`src/rtl/mem_arb_pkg.sv`:
```
// Shared types and defaults for the shared-memory-port arbiter.
package mem_arb_pkg;

  localparam int unsigned DEF_ADDR_W      = 32;
  localparam int unsigned DEF_DATA_W      = 32;
  localparam int unsigned DEF_MAX_STREAK  = 2;
  localparam int unsigned DEF_TIMEOUT_CYC = 255;

  typedef enum logic [1:0] {
    IDLE = 2'd0,
    BUSY = 2'd1,
    RESP = 2'd2
  } state_t;

  typedef enum logic {
    OWN_IF = 1'b0,
    OWN_DM = 1'b1
  } owner_t;

  // Data has priority unless fetch is waiting and the data streak is exhausted.
  function automatic logic dm_wins(input logic if_pend, input logic dm_pend,
                                   input logic at_limit);
    return dm_pend & ~(if_pend & at_limit);
  endfunction

endpackage

```
`src/rtl/mem_arb_watchdog.sv`:
```
// BUSY-cycle timeout counter; only compiled when MEM_ARB_TIMEOUT_EN is defined.
`ifdef MEM_ARB_TIMEOUT_EN
module mem_arb_watchdog #(
  parameter int unsigned TIMEOUT_CYC = 255
) (
  input  logic clk,
  input  logic rst,
  input  logic clear,
  input  logic count_en,
  output logic expired
);

  localparam int unsigned CW = $clog2(TIMEOUT_CYC + 1);

  logic [CW-1:0] cnt;

  // Fires during the TIMEOUT_CYC-th stalled BUSY cycle.
  assign expired = count_en && (cnt == CW'(TIMEOUT_CYC - 1));

  always_ff @(posedge clk) begin
    if (rst || clear) begin
      cnt <= '0;
    end else if (count_en && !expired) begin
      cnt <= cnt + CW'(1);
    end
  end

endmodule
`endif

```
`src/rtl/mem_arbiter.sv`:
```
// Fetch/data arbiter and sequencer for the single shared memory port.
// Define MEM_ARB_TIMEOUT_EN to enable the BUSY watchdog and the err abort path.
module mem_arbiter
  import mem_arb_pkg::*;
#(
  parameter int unsigned ADDR_W      = DEF_ADDR_W,
  parameter int unsigned DATA_W      = DEF_DATA_W,
  parameter int unsigned MAX_STREAK  = DEF_MAX_STREAK,
  parameter int unsigned TIMEOUT_CYC = DEF_TIMEOUT_CYC
) (
  input  logic                clk,
  input  logic                rst,
  input  logic                if_req,
  input  logic [ADDR_W-1:0]   if_addr,
  output logic [DATA_W-1:0]   if_rdata,
  output logic                if_done,
  input  logic                dm_req,
  input  logic                dm_we,
  input  logic [ADDR_W-1:0]   dm_addr,
  input  logic [DATA_W-1:0]   dm_wdata,
  input  logic [DATA_W/8-1:0] dm_be,
  output logic [DATA_W-1:0]   dm_rdata,
  output logic                dm_done,
  output logic                mem_valid,
  output logic                mem_we,
  output logic [ADDR_W-1:0]   mem_addr,
  output logic [DATA_W-1:0]   mem_wdata,
  output logic [DATA_W/8-1:0] mem_be,
  input  logic                mem_ready,
  input  logic [DATA_W-1:0]   mem_rdata,
  output logic                stall,
  output logic                err
);

  state_t     state, state_n;
  owner_t     owner;
  logic [1:0] streak;
  logic       if_pend, dm_pend, arb_en, at_limit;
  logic       grant_dm, grant_if, finish;
  logic       timeout, abort;

  always_ff @(posedge clk) begin
    if (rst) begin
      state <= IDLE;
    end else begin
      state <= state_n;
    end
  end

  always_comb begin
    state_n = state;
    if_pend = if_req;
    dm_pend = dm_req;
    // The requester being completed still shows its stale req during RESP.
    if (state == RESP) begin
      if (owner == OWN_IF) if_pend = 1'b0;
      else                 dm_pend = 1'b0;
    end
    arb_en   = (state == IDLE) || (state == RESP);
    at_limit = (streak == 2'(MAX_STREAK));
    grant_dm = arb_en & dm_wins(if_pend, dm_pend, at_limit);
    grant_if = arb_en & if_pend & ~grant_dm;
    finish   = (state == BUSY) & (mem_ready | timeout);
    case (state)
      IDLE:    if (grant_dm || grant_if) state_n = BUSY;
      BUSY:    if (finish) state_n = RESP;
      RESP:    state_n = (grant_dm || grant_if) ? BUSY : IDLE;
      default: state_n = IDLE;
    endcase
  end

`ifdef MEM_ARB_TIMEOUT_EN
  mem_arb_watchdog #(
    .TIMEOUT_CYC(TIMEOUT_CYC)
  ) u_watchdog (
    .clk     (clk),
    .rst     (rst),
    .clear   (grant_dm | grant_if),
    .count_en((state == BUSY) && !mem_ready),
    .expired (timeout)
  );
`else
  // TIMEOUT_CYC only matters with the watchdog; without it BUSY waits forever.
  assign timeout = (TIMEOUT_CYC == 0) & 1'b0;
`endif

  assign abort = timeout & ~mem_ready;
  assign stall = (if_req & ~if_done) | (dm_req & ~dm_done);

  always_ff @(posedge clk) begin
    if (rst) begin
      owner     <= OWN_IF;
      streak    <= '0;
      mem_valid <= 1'b0;
      mem_we    <= 1'b0;
      mem_addr  <= '0;
      mem_wdata <= '0;
      mem_be    <= '0;
      if_done   <= 1'b0;
      dm_done   <= 1'b0;
      if_rdata  <= '0;
      dm_rdata  <= '0;
      err       <= 1'b0;
    end else begin
      mem_valid <= (state_n == BUSY);
      if_done   <= 1'b0;
      dm_done   <= 1'b0;
      err       <= 1'b0;
      if (grant_dm) begin
        owner     <= OWN_DM;
        mem_we    <= dm_we;
        mem_addr  <= dm_addr;
        mem_wdata <= dm_wdata;
        mem_be    <= dm_be;
        if (if_req && streak != 2'd3) streak <= streak + 2'd1;
      end else if (grant_if) begin
        owner     <= OWN_IF;
        mem_we    <= 1'b0;
        mem_addr  <= if_addr;
        mem_wdata <= '0;
        mem_be    <= '1;
        streak    <= '0;
      end
      if (finish) begin
        err <= abort;
        if (owner == OWN_IF) begin
          if_done  <= 1'b1;
          if_rdata <= abort ? '0 : mem_rdata;
        end else begin
          dm_done <= 1'b1;
          if (!mem_we) dm_rdata <= abort ? '0 : mem_rdata;
        end
      end
    end
  end

endmodule

```
`config.mk`:
```
export PLATFORM = asap7
export DESIGN_NAME = mem_arbiter
export DESIGN_NICKNAME = d
export VERILOG_FILES = /design/src/rtl/mem_arb_pkg.sv /design/src/rtl/mem_arb_watchdog.sv /design/src/rtl/mem_arbiter.sv
export SDC_FILE = /design/constraint.sdc
export NUM_CORES = 1
export LEC_CHECK = 0
export BUFFER_PORTS_ARGS = -buffer_cell BUFx2_ASAP7_75t_R
export CORE_ASPECT_RATIO = 0.6
export CORE_MARGIN = 3
export CORE_UTILIZATION = 51
export CORNER = BC
export CTS_BUF_LIST = BUFx4_ASAP7_75t_R BUFx8_ASAP7_75t_R
export CTS_CLUSTER_SIZE = 40
export DETAILED_ROUTE_END_ITERATION = 8
export PLACE_DENSITY = 0.83
export SETUP_SLACK_MARGIN = 50.0
export SLEW_MARGIN = 20
export SYNTH_ARGS = -nofsm -noshare
export SYNTH_HDL_FRONTEND = slang
export SYNTH_SLANG_ARGS = --single-unit
export TNS_END_PERCENT = 10
```
`constraint.sdc`:
```
# times in ps, capacitances in fF
create_clock -name clk -period 250 [get_ports clk]
set_input_delay 50 -clock clk [delete_from_list [all_inputs] [get_ports clk]]
set_output_delay 50 -clock clk [all_outputs]
set_load 10 [all_outputs]
```
==> impl_results.md <==
* DR iter-0 viols at around 170
* Maximum fanout along the worst path at 42
* Register area share after synthesis at between 40 and 50%
* Hold Path Class: input pin to flip-flop
* First-pass GRT wire length at 3710 um
* Outcome: complete, no violations
* Warnings from Yosys at 1
* H-tree levels at 4
* Initial core utilization at between 50 and 60%
* Worst-Margin Slew at between 90 and 100 ps
* Slowest stage delay, CP at ~50 ps
* Worst setup EP type: flip-flop
* Hold_buf cts at 0
* CP cell instances: NOR2x1 -> AO21x1 -> AO221x2 -> BUFx6f -> AO32x1 -> AND2x2
* Final setup viols at 0
* Fmax at roughly 5 GHz
* # DRC at 0
* Period minus WS final at 199 ps
* ANT nets after route at 0
* Adder-cell share of the synthesized area at 0%
* Xor and xnor area share after synthesis at 0%
* Total power at 2.32 mW
* Syn avg cell area at 0.127 sq um
* Die Ht at 16.2 um
* Row count at 37
* Leakage at 72.0 nW
* Crit path DAT at ~250 ps
* Vias at around 6800
* Total GRT Usage at under 10%
* Number of global-route vias before repair at about 6300
* Drt via density at 6.55
* Final period util at between 70% and 80%
* Routability Congestion at between 0.5 and 0.6
* IO Pins at 276
* Distinct cells, synth at 26
* Core area at around 170 sq um
* Post-DP HPWL at a little over 2000 um
* Slowest stage cell, crit path: DFFHQNx2
* Slew headroom at about 69%
* Largest cells by area after synthesis: DFFHQNx1 46%, OA211x2 13%, NAND2x1 9.9%
* # clock sinks at 140
* Routed wire length at ~2600 um
* Total global routing overflow at 0
* Core Util, Final at about two thirds
* Post-Syn Area at 89.0 sq um
* Die ar. at ~370 sq um
* Nets at 1096
* Layout Skew at approximately 3.5 ps
* Largest family of logic cells by synthesized area: compound AO/OA/AOI/OAI gates
* Area grow syn2layout at 27.3%
* WS Path Type: flip-flop to flip-flop
* Clock latency at the later pin of the worst-skew pair at between 50 and 60 ps
* Yosys top cell area share at 45.9%
* Worst-path clk slew at between 10 and 15 ps
* Cells after synthesis at between 600 and 700
* IO Port Bufs at between 200 and 300
* PwrDens at ~20000 nW/um^2
* Syn nets at 837
* Fin Setup TNS at 0 ps
* Filler Cells Inserted at between 800 and 900
* CTS Buf Count at 17
* Worst VDD drop at between 0.006 and 0.007 V
* CTS max path bufs at 2
* Simple-gate area share of the yosys netlist at between 10% and 20%
* Antenna cells at 0
* Proportion of layout cells with a drive suffix above 1 at roughly 52%
* Max-cap violations at 0
* Compound-Gate Fraction of Synth Area at about 22%
* Final hold violations at 0
* Yosys reg bits at 140
* Post-synth top area cell: DFFHQNx1
* Largest net degree at the start of global routing at 81
* Die width at ~23 um
* Critical path launch point type: flip-flop
* RSZ-0062 raised after global routing: true
* DR pass1 iterations at 4
* Slew Viols, Final at 0
* Worst path required time at 304 ps
* CTS tree: built
* CTS root buffer: BUFx4
* Avg WL per Cell at roughly 2.5 um
* Top Family by Delay on Critical Path: compound AO/OA/AOI/OAI gates
* Critical path buffers and inverters at 1
[what timing repair did]
action / CTS / global route
pin swaps: 0 / 0
resized for setup: 1 / 3
cloned: 0 / 0
endpoints found under the hold margin: 0 / 0
setup buffers: 0 / 3
endpoints found under the setup margin: 6 / 87
[per-layer routing]
metal | wire length [um] | global-route usage (%) | part of all wire [%]
M2 | 845 | 14.8 | 33
M3 | 955 | 12.5 | 37
M4 | 470 | 7.55 | 18
M5 | 301 | 5.47 | 12
M6 | 0 | 0 | 0
M7 | 0 | 0 | 0
[flip-flops by register name, indices dropped and copies added (netlist names), 2 cells and up]
| signal | cells |
|---|---|
| mem_be | 4 |
| mem_wdata | 32 |
| dm_rdata | 32 |
| streak | 2 |
| if_rdata | 32 |
| mem_addr | 32 |
| state | 2 |
[worst register-to-register path, stage delays in order, from the launching register on]
cell	delay, ps
DFFHQNx2	50
NOR2x1	12
AO21x1	17
AO221x2	32
BUFx6f	24
AO32x1	47
AND2x2	15
[power breakdown]
part	internal, mW	switching [mW]
Sequential	0.930	0.0387
Clock	0.350	0.377
Combinational	0.244	0.378
[final cells by class]
type | count | area (sq um) | area share [%]
tap | 74 | 2.16 | 1.90
timing repair buffer | 295 | 22.4 | 19.8
multi-input combinational | 357 | 36.7 | 32.3
tie | 1 | 0.0437 | 0.0386
sequential | 140 | 40.8 | 36.0
clock buffer | 18 | 3.00 | 2.65
inverter | 146 | 6.44 | 5.68
clock inverter | 14 | 1.81 | 1.59
[cells in the mapped netlist, drive strengths merged]
library cell and instances:
AO32 33, AND2 66, NAND2 101, AND3 2
NOR2 4, INV 146, OA21 2, AO22 1
AOI21 3, TIELO 1, BUF 55, OA211 102
OR3 5, AO21 35, OR2 1, AO221 2
DFFHQN 140
[per-stage QoR]
step           area [sq um]  hold slack, ps  cells  worst slack (ps)
2_1_floorplan          89.0            50.1    699              55.1
3_3_place_gp            108            52.5   1010              39.1
3_5_place_dp            108            52.7   1010              37.0
4_1_cts                 113            4.12   1042              51.6
5_1_grt                 113            3.04   1045              46.0
6_report                113            5.87   1045              50.5
[path summary, 6_finish.rpt]
check,startpoint,end,slack [ps],cells past startpoint
max,owner,mem_wdata[20],51,6
min,rst,state[0],6,2
min reg2reg,owner,dm_done,50,2
max reg2reg,owner,mem_wdata[20],51,6
[cell families (layout without fill, tap and decap cells)]
group,Yosys count,after routing
AO/OA/AOI/OAI,178,178
buffers and inverters,201,473
flip-flops,140,140
other,1,1
AND/OR/NAND/NOR,179,179
[layout by cell type (no fill, tap or decap), types with 4 or more instances in the layout]
cell type and n:
AND2x2 46, AND2x4 20, AO21x1 34, AO32x1 33, BUFx2 274, BUFx3 10, BUFx6f 9, BUFx8 16
DFFHQNx1 139, INVx1 143, INVx4 5, NAND2x1 101, NOR2x1 4, OA211x2 102
Note: power is estimated with default switching activity, not from simulation.
